**src/rtl/guess_game_ctrl.sv**
```systemverilog
// guess_game_ctrl: sequencing controller for the keypad number-guessing game.
// Assembles a 3-digit BCD guess from decoded key events, compares it with a
// secret latched at NEWGAME, and drives result, try count, game-over and the
// buzzer timing. All outputs are registered.
// Optional build macro GUESS_BUZZ_PATTERN_EN: distinct buzzer patterns for
// wrong guess (1 beep), WIN (3 beeps) and LOSE (one 4-unit tone). Without it
// every outcome produces a single beep and the pattern counter is not built.
module guess_game_ctrl #(
    parameter int CLK_HZ    = 50000000,
    parameter int BEEP_MS   = 200,
    parameter int MAX_TRIES = 9
) (
    input  logic        clk,
    input  logic        RSTn,
    input  logic        key_valid,
    input  logic [3:0]  key_code,
    input  logic [11:0] secret_bcd,
    output logic [11:0] data_disp,
    output logic [3:0]  tries,
    output logic [1:0]  result,
    output logic        game_over,
    output logic        buzzer
);

    localparam int BEEP_CYC = CLK_HZ / 1000 * BEEP_MS;
`ifdef GUESS_BUZZ_PATTERN_EN
    localparam int LONGEST  = 4 * BEEP_CYC;
`else
    localparam int LONGEST  = BEEP_CYC;
`endif
    localparam int CW = (LONGEST > 1) ? $clog2(LONGEST + 1) : 1;
    localparam logic [CW-1:0] BEEP_LAST = CW'(BEEP_CYC - 1);
    localparam logic [CW-1:0] LOSE_LAST = CW'(LONGEST - 1);

    localparam logic [3:0] KEY_CLEAR   = 4'd10;
    localparam logic [3:0] KEY_ENTER   = 4'd11;
    localparam logic [3:0] KEY_NEWGAME = 4'd12;

    typedef enum logic [2:0] {IDLE, ENTRY, CHECK, FEEDBACK, WIN, LOSE} state_t;

    state_t          state;
    logic [11:0]     secret_q;
    logic [1:0]      entry_cnt;
    logic [CW-1:0]   beep_cnt;
`ifdef GUESS_BUZZ_PATTERN_EN
    logic [1:0]      beeps_left;   // on-pulses still to come after the current one
`endif

    logic            k_digit, k_clear, k_enter, k_newgame;
    logic            guess_eq, guess_lt;
    logic [3:0]      tries_next;
    logic            lose_now;
    logic            beep_done;

    // Key decode, digit-wise guess compare and try bookkeeping.
    always_comb begin
        // NOTE: every signal gets a default first so no path can infer a latch.
        k_digit   = key_valid && (key_code <= 4'd9);
        k_clear   = key_valid && (key_code == KEY_CLEAR);
        k_enter   = key_valid && (key_code == KEY_ENTER);
        k_newgame = key_valid && (key_code == KEY_NEWGAME);

        // MSD first; for valid BCD this is the numeric order.
        guess_eq = (data_disp == secret_q);
        guess_lt = (data_disp[11:8] < secret_q[11:8]) ||
                   ((data_disp[11:8] == secret_q[11:8]) &&
                    ((data_disp[7:4] < secret_q[7:4]) ||
                     ((data_disp[7:4] == secret_q[7:4]) &&
                      (data_disp[3:0] < secret_q[3:0]))));

        tries_next = (tries == 4'hF) ? tries : tries + 4'd1;
        lose_now   = (tries_next >= 4'(MAX_TRIES));

`ifdef GUESS_BUZZ_PATTERN_EN
        beep_done = buzzer && (beep_cnt == '0) && (beeps_left == 2'd0);
`else
        beep_done = buzzer && (beep_cnt == '0);
`endif
    end

    // Game FSM with registered outputs and the buzzer sequencer.
    always_ff @(posedge clk or negedge RSTn) begin
        if (!RSTn) begin
            // NOTE: the secret is a plain register, so it is reset like the rest;
            // nothing here is a RAM that would be left unreset.
            state     <= IDLE;
            secret_q  <= '0;
            entry_cnt <= '0;
            data_disp <= '0;
            tries     <= '0;
            result    <= '0;
            game_over <= 1'b0;
            buzzer    <= 1'b0;
            beep_cnt  <= '0;
`ifdef GUESS_BUZZ_PATTERN_EN
            beeps_left <= '0;
`endif
        end else if (k_newgame) begin
            state     <= ENTRY;
            secret_q  <= secret_bcd;
            entry_cnt <= '0;
            data_disp <= '0;
            tries     <= '0;
            result    <= '0;
            game_over <= 1'b0;
            buzzer    <= 1'b0;
            beep_cnt  <= '0;
`ifdef GUESS_BUZZ_PATTERN_EN
            beeps_left <= '0;
`endif
        end else begin
            // NOTE: non-blocking assignments throughout; later ones in this block
            // (the CHECK branch) deliberately override the sequencer step.
`ifdef GUESS_BUZZ_PATTERN_EN
            if (buzzer || (beeps_left != 2'd0)) begin
                if (beep_cnt != '0) begin
                    beep_cnt <= beep_cnt - CW'(1);
                end else if (beeps_left == 2'd0) begin
                    buzzer <= 1'b0;
                end else begin
                    buzzer   <= !buzzer;
                    beep_cnt <= BEEP_LAST;
                    if (!buzzer) beeps_left <= beeps_left - 2'd1;
                end
            end
`else
            if (buzzer) begin
                if (beep_cnt == '0) buzzer <= 1'b0;
                else                beep_cnt <= beep_cnt - CW'(1);
            end
`endif
            case (state)
                ENTRY: begin
                    if (k_digit && (entry_cnt != 2'd3)) begin
                        data_disp <= {data_disp[7:0], key_code};
                        entry_cnt <= entry_cnt + 2'd1;
                    end else if (k_clear) begin
                        data_disp <= '0;
                        entry_cnt <= '0;
                    end else if (k_enter && (entry_cnt != 2'd0)) begin
                        state <= CHECK;
                    end
                end
                CHECK: begin
                    tries    <= tries_next;
                    result   <= guess_eq ? 2'b11 : (guess_lt ? 2'b01 : 2'b10);
                    buzzer   <= 1'b1;
                    beep_cnt <= BEEP_LAST;
                    if (guess_eq) begin
                        state     <= WIN;
                        data_disp <= secret_q;
`ifdef GUESS_BUZZ_PATTERN_EN
                        beeps_left <= 2'd2;
`endif
                    end else if (lose_now) begin
                        state     <= LOSE;
                        game_over <= 1'b1;
                        data_disp <= secret_q;
                        beep_cnt  <= LOSE_LAST;
                    end else begin
                        state <= FEEDBACK;
                    end
                end
                FEEDBACK: begin
                    if (beep_done) begin
                        state     <= ENTRY;
                        data_disp <= '0;
                        entry_cnt <= '0;
                    end
                end
                default: ;  // IDLE, WIN, LOSE wait for NEWGAME
            endcase
        end
    end

endmodule

```
**config.mk**
```make
export PLATFORM = asap7
export DESIGN_NAME = guess_game_ctrl
export DESIGN_NICKNAME = d
export VERILOG_FILES = /design/src/rtl/guess_game_ctrl.sv
export SDC_FILE = /design/constraint.sdc
export NUM_CORES = 1
export LEC_CHECK = 0
export BUFFER_PORTS_ARGS = -buffer_cell BUFx4_ASAP7_75t_R
export CAP_MARGIN = 5
export CORE_UTILIZATION = 40
export CORNER = TC
export CTS_CLUSTER_SIZE = 28
export DETAILED_ROUTE_END_ITERATION = 7
export PLACE_DENSITY = 0.65
export SYNTH_ARGS = -nofsm -noshare
export SYNTH_HDL_FRONTEND = slang
export SYNTH_SLANG_ARGS = --single-unit
```
**constraint.sdc**
```tcl
# times in ps, capacitances in fF
create_clock -name clk -period 430 [get_ports clk]
set_clock_uncertainty 20 [all_clocks]
set_input_delay 86 -clock clk [delete_from_list [all_inputs] [get_ports clk]]
set_output_delay 86 -clock clk [all_outputs]
set_load 3 [all_outputs]
```
==> summary.md, run 1 <==
| Metric | Value |
|---|---|
| Status | complete, no violations |
| Detailed-route wire length | around 1.1 mm |
| Hold Vio Cnt, Final | 0 |
| Ant diodes | 0 |
| Internal power | 0.6070 mW |
| Final antenna-violating net count | 0 |
| Critical Path Slowest Stage Cell | DFFASRHQNx1 |
| Syn Std Cell Area | roughly 53 µm² |
| Crit start category | register |
| Max VDD drop | 4.074 mV |
| Comb pwr share | 0.520 |
| Crit Path Class | register to register |
| Number of placement rows | between 40 and 50 |
| Port Buffers | 38 |
| Final Cycle Share | 0.8702 |
| Crit path largest cell delay | 83 ps |
| Cell count after synthesis | 368 |
| Slew at the pin closest to its max-slew limit | 150.6 ps |
| Die area | between 150 and 200 µm² |
| NetSw | 0.3641 mW |
| Synth cell types | 33 |
| Ranking of synthesized cells by area | DFFASRHQNx1, OA21x2, XNOR2x2 |
| H-tree levels | 3 |
| Post-CTS Resized | 0 |
| Worst skew pair latency | 63 ps |
| Detail Placement HPWL | 736.4 µm |
| CTS Buffer Depth | 2 |
| Setup violations, final | 0 |
| Vias in the first global route | between 3000 and 4000 |
| Total Nets Final | 484 |
| Overall routing resource usage | 0.07360 |
| GR Layer Usage M2 | 0.1746 |
| Initial Util | 0.4099 |
| Max Freq | between 2000 and 3000 MHz |
| Crit Reg-Reg Startpoint | beep_cnt[0] |
| Clock group share of total power | 0.157 |
| M4 global-route usage | 0.01714 |
| Switching share of total power | 0.3749 |
| RSZ-0062 raised after global routing | false |
| Slew Limit Fails | 0 |
| CTS clock-pin slew for the worst setup and hold paths | roughly 20 ps |
| TritonRoute pass-1 iters | 4 |
| Die height | 13.56 µm |
| FFs w/ async S/R, synth | 1.000 |
| R2R Path End | data_disp[5] |
| GRT overflow | 0 |
| Drt wl/cell | around 1.9 µm |
| DR iter-0 viols | between 80 and 90 |
| Total number of vias | 3990 |
| WP data arrival | 399 ps |
| Clk root buf | BUFx4 |
| Largest area contributor in the netlist | DFFASRHQNx1 |
| Critical Path End Type | register |
| Post-CTS setup buffers | 0 |
| M3 Track Usage GR | 0.1422 |
| Reg2reg path depth | 6 |
| GP Congestion | between 0.5 and 0.6 |
| Seq/Total Area, Yosys | 0.4325 |
| Synth Warn # | 1 |
| Via/cell ratio | 7.202 |
| Pwr/cell area | 15260 mW/mm² |
| Leak pwr | 44.78 nW |
| Fin Setup TNS | 0 ps |
| Top Ports | 39 |
| Core ar. | 130.4 µm² |
| Number of clock sinks | 61 |
| Max-Cap Viols | 0 |
| Slew margin rel. | 0.5295 |
| Largest net degree at the start of global routing | a little over 60 |
| CTS Buf Count | 9 |
| CP required | 455 ps |
| GR peak layer | M2 |
| CTS tree | built |
| Ordered list of cells on the worst path | NAND3x1 > OR5x1 > OR3x1 > AO21x2 > NOR2x1 > OA21x2 |
| Area grow syn2layout | 19.01% |
| Reg power frac | 0.323 |
| Yosys top cell area share | 0.4325 |
| Die Span X | 13.56 µm |
| Worst Setup Slack, final | 55.81 ps |
| Final min period | between 300 and 400 ps |
| Global-route wire length before repair | 1.711 mm |
| Most used DFF post-synth | DFFASRHQNx1 |
| Worst-path fanout max | 16 |
| Synth Area per Inst | 0.1453 µm² |
| Cts-stage hold buffer count | 0 |
| Slack of the worst reg-to-reg path | 56 ps |
| Yosys reg bits | 61 |
| Hold WC Path Type | primary input to async pin |
| Remaining DRCs | 0 |
| Layout cell share with drive strength beyond 1 | 0.3426 |
| Pre-CTS setup slack | 30.95 ps |
[cells by family (layout without fill, tap and decap cells)]
| group | count (synthesis) | after routing | share of synthesized area |
|---|---|---|---|
| AO/OA/AOI/OAI | 107 | 107 | 0.2195 |
| XOR/XNOR | 27 | 27 | 0.08236 |
| buffers and inverters | 58 | 100 | 0.05890 |
| flip-flops | 61 | 61 | 0.4325 |
| other | 1 | 61 | 0.0008181 |
| AND/OR/NAND/NOR | 114 | 114 | 0.2059 |
[layout by cell type, fill, tap and decap left out, drive strengths merged]
cell	instances
AO22	4
NAND3	2
TIEHI	61
AND5	8
AOI211	1
AND4	14
OA31	1
OAI21	5
BUF	58
OA211	9
AO32	12
AO21	22
DFFASRHQN	61
OR5	2
AOI22	3
NAND2	10
XNOR2	27
OR3	21
AND3	16
OA21	39
INV	42
OR2	2
AO33	1
AOI21	6
NOR2	11
AND2	25
AO221	4
OR4	3
[layout make-up]
type / instances / area (µm²)
tie cells: 61 / 2.668
flip-flops and latches: 61 / 23.12
repair buffers: 43 / 4.316
well taps: 84 / 2.449
clock inverters: 1 / 0.07290
fillers: 631 / 66.81
inverters: 41 / 1.793
clock buffers: 15 / 2.056
multi-input cells: 248 / 27.15
[power groups by stage]
stage / logic [mW] / registers (mW) / clock network (mW)
final: 0.505 / 0.314 / 0.152
after global placement: 0.500 / 0.317 / 0
after CTS: 0.506 / 0.314 / 0.154
after detailed placement: 0.503 / 0.318 / 0
after global routing: 0.527 / 0.319 / 0.160
after floorplan: 0.426 / 0.307 / 0
[per-stage QoR]
step	cells	util	hold slack, ps	area (µm²)	total power [mW]
finish	554	0.4878	28.92	63.63	0.9712
global route	554	0.4878	29.78	63.63	1.007
CTS	554	0.4878	30.29	63.63	0.9732
detailed placement	538	0.4715	39.18	61.50	0.8214
global placement	538	0.4715	38.25	61.50	0.8170
floorplan	428	-	36.38	56.09	0.7327
[state kept, by name (all words and copies together), names as in the netlist]
register	count
state	3
data_disp	12
secret_q	12
game_over	1
beep_cnt	24
entry_cnt	2
tries	4
buzzer	1
result	2
[how the worst max path moves through the flow]
stage                    to         from  depth (start not counted)
6_report       data_disp[5]  beep_cnt[0]                          6
5_1_grt        data_disp[4]  beep_cnt[0]                          6
4_1_cts        data_disp[5]  beep_cnt[0]                          6
3_3_place_gp   data_disp[3]  key_code[0]                          7
3_5_place_dp   data_disp[2]  key_code[0]                          7
2_1_floorplan  beep_cnt[20]  beep_cnt[4]                          6
[routing by layer]
metal	routed length [µm]	share of wire	up-vias
M6	0	0	0
M7	0	0	-
M2	424	0.40	2261
M4	85	0.080	40
M1	-	-	1435
M5	35	0.033	0
M3	517	0.49	254
[cells in the mapped netlist (6+ instances only)]
cell type / instances
DFFASRHQNx1: 61
INVx1: 41
OA21x2: 39
AND2x2: 25
XNOR2x2: 22
AO21x1: 21
OR3x1: 21
AND3x1: 16
AND4x1: 14
BUFx2: 13
AO32x1: 12
NOR2x1: 11
NAND2x1: 10
OA211x2: 9
AND5x1: 6
AOI21x1: 6
[critical path: cells and delay by family, from the launching register on]
| family | cells | cell delay [ps] |
|---|---|---|
| and+or+nand+nor | 4 | 168 |
| DFF | 1 | 83 |
| AOI/OAI and AO/OA | 2 | 82 |
No activity file was read; power rests on OpenSTA's default activity.
==> run 2, diff against run 1 <==
- CORE_UTILIZATION: 40 -> 50
- PLACE_DENSITY: 0.65 -> 0.77
==> run 2 against run 1 <==
Compared with the run above:
- critical path depth unchanged
- fmax down 2.8%
- routed wire length down 1.7%
- total power down 4.0%
- first-iteration DRC count up 46%
- final cell count down 1.6%
- via count down 1.9%
- flip-flop and latch count unchanged
- sequential share of layout area up 0.52 points
- register-to-register slack worse by 11 ps
- global-route usage up 1.4 points
- non-clock buffer count down 1
- critical path type unchanged
==> summary.md, run 2 (synthesized netlist as in run 1, its figures left out) <==
| Metric | Value |
|---|---|
| Crit start category | register |
| Layout cell share with drive strength beyond 1 | 0.3412 (-0.001402) |
| Number of placement rows | 38 (-9.5%) |
| Number of clock sinks | 61 (unchanged) |
| Crit Reg-Reg Startpoint | state[0] |
| GRT overflow | 0 (unchanged) |
| Detail Placement HPWL | 751.3 µm (+2.0%) |
| RSZ-0062 raised after global routing | false |
| Max Freq | 2597 MHz (-2.8%) |
| Largest Register | beep_cnt |
| Slew at the pin closest to its max-slew limit | 152.3 ps (+1.773 ps) |
| Post-CTS setup buffers | 0 (unchanged) |
| CTS clock-pin slew for the worst setup and hold paths | 32 ps (+13 ps) |
| CP required | 466 ps (+11 ps) |
| Remaining DRCs | 0 (unchanged) |
| Max reg flops | 24 (unchanged) |
| Hold Vio Cnt, Final | 0 (unchanged) |
| Final Total Pwr | 0.9324 mW (-4.0%) |
| Vias in the first global route | 3619 (+2.5%) |
| Fin Setup TNS | 0 ps (unchanged) |
| Worst skew pair latency | 63 ps (about the same) |
| Buf+Inv Stages, Crit Path | 1 (+1) |
| Port Buffers | 38 (unchanged) |
| Clk root buf | BUFx2 |
| Die Span X | 12.34 µm (-9.0%) |
| Pwr/cell area | 14860 mW/mm² (-2.6%) |
| Critical Path End Type | register |
| Reg2reg path depth | 6 (unchanged) |
| Total number of vias | 3915 (-1.9%) |
| Largest net degree at the start of global routing | 62 (unchanged) |
| Final antenna-violating net count | 0 (unchanged) |
| Slew margin rel. | 0.5240 (-0.005542) |
| DR iter-0 viols | 130 (+46%) |
| Core ar. | 105.8 µm² (-19%) |
| M3 wire len | 534 µm (+3.3%) |
| Crit path largest cell delay | 81 ps (about the same) |
| Global-route wire length before repair | 1.728 mm (+0.99%) |
| Max-Cap Viols | 0 (unchanged) |
| Die area | 152.3 µm² (-17%) |
| Detailed-route wire length | 1.045 mm (-1.7%) |
| R2R Path End | data_disp[5] |
| Overall routing resource usage | 0.08802 (+0.01442) |
| M2 WL | 386 µm (-9.0%) |
| WP data arrival | 421 ps (+22 ps) |
| Cts-stage hold buffer count | 0 (unchanged) |
| Uppermost layer routed | M5 |
| Post-CTS Resized | 0 (unchanged) |
| Die height | 12.34 µm (-9.0%) |
| CTS Buf Count | 9 (unchanged) |
| Worst-path fanout max | 13 (-3) |
| Top Ports | 39 (unchanged) |
| Final Cycle Share | 0.8954 (+0.02523) |
| Most frequent CP cell | OR3x1 |
| Setup violations, final | 0 (unchanged) |
| Biggest regs | beep_cnt: 24 flops, data_disp: 12 flops, secret_q: 12 flops |
| Crit Path Class | register to register |
| Top delay family on crit path | simple AND/OR/NAND/NOR gates |
| Total Nets Final | 483 (-0.21%) |
| Ordered list of cells on the worst path | INVx1 > OR3x1 > OR3x1 > OAI21x1 > NOR2x1 > OA21x2 |
| Initial Util | 0.5052 (+0.09533) |
| H-tree levels | 3 (unchanged) |
| Leak pwr | 43.65 nW (-2.5%) |
| Ant diodes | 0 (unchanged) |
| CTS tree | built |
| TritonRoute pass-1 iters | 4 (unchanged) |
| Slew Limit Fails | 0 (unchanged) |
| Slack of the worst reg-to-reg path | 45 ps (-11 ps) |
| Via/cell ratio | 7.183 (-0.26%) |
| Drt wl/cell | 1.917 µm (about the same) |
| CTS Buffer Depth | 2 (unchanged) |
| Status | complete, no violations |
| Placed insts | 529 (-1.7%) |
| Hold WC Path Type | primary input to async pin |
| GP Congestion | 0.5670 (+5.4%) |
| Fin Hold WS | 25.21 ps (-3.707 ps) |
| Most frequent cells in the layout | DFFASRHQNx1, TIEHIx1, INVx1 |
| Critical Path Slowest Stage Cell | DFFASRHQNx1 |
| DR WL M4 | 81 µm (-4.7%) |
| Final non-filler cell total | 545 (-1.6%) |
| Area grow syn2layout | 17.32% |
| Final min period | 385.0 ps (+10.85 ps) |
| Core Util, Final | 0.5927 (+0.1049) |
| Max VDD drop | 5.341 mV (+31%) |
[run 2: how the worst max path moves through the flow]
stage,start,to,slack [ps],cells past startpoint
after global placement,key_code[3],data_disp[5],49,7
after CTS,state[0],data_disp[5],49,6
after detailed placement,key_code[3],data_disp[0],44,7
final,state[0],data_disp[5],45,6
after floorplan,beep_cnt[4],beep_cnt[20],94,6
after global routing,state[0],data_disp[5],34,6
[run 2: cell type report]
type | instances | area [µm²]
Clock buffer | 14 | 1.385
Timing Repair Buffer | 42 | 4.228
Sequential cell | 61 | 23.12
Tie cell | 61 | 2.668
Clock inverter | 2 | 0.1604
Inverter | 41 | 1.793
Multi-Input combinational cell | 248 | 27.15
Tap cell | 76 | 2.216
Fill cell | 583 | 43.10
[run 2: metrics by stage]
step / instance area (µm²) / setup WS (ps)
2_1_floorplan: 56.09 / 93.90
6_report: 62.72 / 44.96
5_1_grt: 62.72 / 33.72
3_5_place_dp: 61.18 / 43.72
4_1_cts: 62.72 / 48.62
3_3_place_gp: 61.18 / 49.46
[run 2: power breakdown]
part / internal (mW) / switching (mW)
clock: 0.0545 / 0.0613
sequential: 0.243 / 0.0717
combinational: 0.271 / 0.231
total: 0.568 / 0.364
[run 2: routing by layer]
metal | vias to the layer above | GRT usage
M7 | - | 0
M6 | 0 | 0
M5 | 0 | 0.03558
M4 | 54 | 0.01852
M3 | 246 | 0.1755
M2 | 2182 | 0.2032
M1 | 1433 | -
==> run 3, diff against run 2 <==
- CORE_ASPECT_RATIO: not set -> 0.5
==> run 3 against run 2 <==
Compared with the run above:
- final cell count is 4.4% lower
- first-iteration DRC count rose by 3.8%
- clock power up 7%
- via count shrank 2.1%
- sequential share of layout area increased by 0.31 points
- sequential power barely moved
- global-route usage down 0.75 points
- routed wire length shrank 3.9%
- critical path type unchanged
- largest cell class unchanged
==> summary.md, run 3 (synthesized netlist as in run 1, its figures left out) <==
| Metric | Value |
|---|---|
| Status | complete, no violations |
| Pwr/cell area | 15080 mW/mm² (+1.5%) |
| Global-route wire length before repair | 1.621 mm (-6.2%) |
| GR peak layer | M2 |
| TritonRoute pass-1 iters | 4 (unchanged) |
| Max-Cap Viols | 0 (unchanged) |
| Ant diodes | 0 (unchanged) |
| Final Cell Area | 62.20 µm² (-0.84%) |
| DR iter-0 viols | 135 (+3.8%) |
| Multi-input gate area | 27.15 µm² (unchanged) |
| Port Buffers | 38 (unchanged) |
| Worst skew pair latency | 62 ps (about the same) |
| Clk root buf | BUFx4 |
| Detail Placement HPWL | 717.2 µm (-4.5%) |
| Post-CTS setup buffers | 0 (unchanged) |
| Hold Vio Cnt, Final | 0 (unchanged) |
| Fin Hold WS | 19.08 ps (-6.131 ps) |
| Remaining DRCs | 0 (unchanged) |
| Core ar. | 102.4 µm² (-3.3%) |
| Final Cycle Share | 0.8816 (-0.01388) |
| Overall routing resource usage | 0.08055 (-0.007473) |
| Number of clock sinks | 61 (unchanged) |
| Final antenna-violating net count | 0 (unchanged) |
| CP required | 466 ps (about the same) |
| Cts-stage hold buffer count | 0 (unchanged) |
| CTS tree | built |
| Die area | 154.8 µm² (+1.7%) |
| Top Ports | 39 (unchanged) |
| Total number of vias | 3834 (-2.1%) |
| GR Layer Usage M2 | 0.1897 (-0.01351) |
| Area grow syn2layout | 16.33% |
| Crit Path Class | register to register |
| Post-CTS Resized | 0 (unchanged) |
| Switching share of total power | 0.3852 (-0.005177) |
| RSZ-0062 raised after global routing | false |
| Slew at the pin closest to its max-slew limit | 181.8 ps (+29.48 ps) |
| GRT overflow | 0 (unchanged) |
| Internal power | 0.5767 mW (+1.5%) |
| Area post-placement | 60.54 µm² (-1.0%) |
| Max reg flops | 24 (unchanged) |
| Detailed-route wire length | 1.004 mm (-3.9%) |
| M3 Track Usage GR | 0.1519 (-0.02358) |
| Final min period | 379.1 ps (-5.969 ps) |
| Largest Register | beep_cnt |
| Initial Util | 0.5224 (+0.01713) |
| NetSw | 0.3614 mW (-0.72%) |
| Max VDD drop | 4.015 mV (-25%) |
| Setup violations, final | 0 (unchanged) |
| Leak pwr | 44.05 nW (+0.92%) |
| CTS Buf Count | 9 (unchanged) |
| Die Span X | 16.62 µm (+35%) |
| Drt wl/cell | 1.927 µm (+0.50%) |
| Slew Limit Fails | 0 (unchanged) |
| Vias in the first global route | 3366 (-7.0%) |
| Comb pwr share | 0.533 (-0.005) |
| WP data arrival | 415 ps (-6 ps) |
| Slew margin rel. | 0.4319 (-0.09211) |
| Total Nets Final | 483 (unchanged) |
| M4 global-route usage | 0.02874 (+0.01022) |
| Critical Path End Type | register |
| CTS Buffer Depth | 2 (unchanged) |
| Layout cell share with drive strength beyond 1 | 0.3412 (unchanged) |
| Placed insts | 505 (-4.5%) |
| Crit start category | register |
| Worst-path fanout max | 13 (unchanged) |
| Fin Setup TNS | 0 ps (unchanged) |
| CTS clock-pin slew for the worst setup and hold paths | 21 ps (-11 ps) |
| Largest net degree at the start of global routing | 62 (unchanged) |
| Number of placement rows | 26 (-32%) |
| Fill count | 529 (-9.3%) |
| Max Freq | 2638 MHz (+1.6%) |
| GP Congestion | 0.5690 (+0.35%) |
| Reg power frac | 0.335 (-0.003) |
| Hold WC Path Type | primary input to async pin |
| Clock group share of total power | 0.132 (+0.008) |
| Total area of sequential cells | 23.12 µm² (unchanged) |
| H-tree levels | 3 (unchanged) |
| Via/cell ratio | 7.359 (+2.4%) |
| Most frequent cells in the layout | DFFASRHQNx1, TIEHIx1, BUFx4 |
| Biggest regs | beep_cnt: 24 flops, data_disp: 12 flops, secret_q: 12 flops |
| Die height | 9.312 µm (-25%) |
| Final non-filler cell total | 521 (-4.4%) |
| Core Util, Final | 0.6077 (+0.01497) |
-- run 3: cell type report --
type,count,share of cell area
tie,61,0.04290
sequential,61,0.3718
inverter,41,0.02883
clock buffer,13,0.02321
timing repair buffer,42,0.06892
multi-input combinational,248,0.4365
tap,52,0.02438
clock inverter,3,0.003516
-- run 3: layer usage --
layer  vias to the layer above  share of wire  routed length, µm
M7                           -              0                  0
M6                           0              0                  0
M5                           0          0.032                 32
M4                          39          0.098                 98
M3                         225           0.48                480
M2                        2136           0.39                393
M1                        1434              -                  -
-- run 3: worst max-delay path: stages, from the launching register on --
cell and delay, ps:
DFFASRHQNx1 83, INVx1 24, OR3x1 53, OR3x1 39
OAI21x1 47, NOR2x1 63, OA21x2 41
-- run 3: through the flow --
stage,power [mW],setup WS [ps]
floorplan,0.7327,93.90
global placement,0.8129,48.22
detailed placement,0.8171,45.27
CTS,0.9400,54.56
global route,0.9715,34.14
finish,0.9381,50.93
-- run 3: power by group through the flow --
stage	clock, mW	sequential (mW)	combinational (mW)
CTS	0.125	0.314	0.501
global placement	0	0.317	0.496
floorplan	0	0.307	0.426
detailed placement	0	0.318	0.499
global route	0.131	0.319	0.521
finish	0.124	0.314	0.500
-- run 3: worst paths after layout --
path | start | end | slack (ps) | depth (start not counted)
max in group asynchronous | RSTn | data_disp[9] | 313 | 1
max reg2reg | state[2] | data_disp[11] | 51 | 6
max | state[2] | data_disp[11] | 51 | 6
min | RSTn | beep_cnt[9] | 19 | 1
min reg2reg | game_over | game_over | 38 | 1
min in group clk | game_over | game_over | 38 | 1
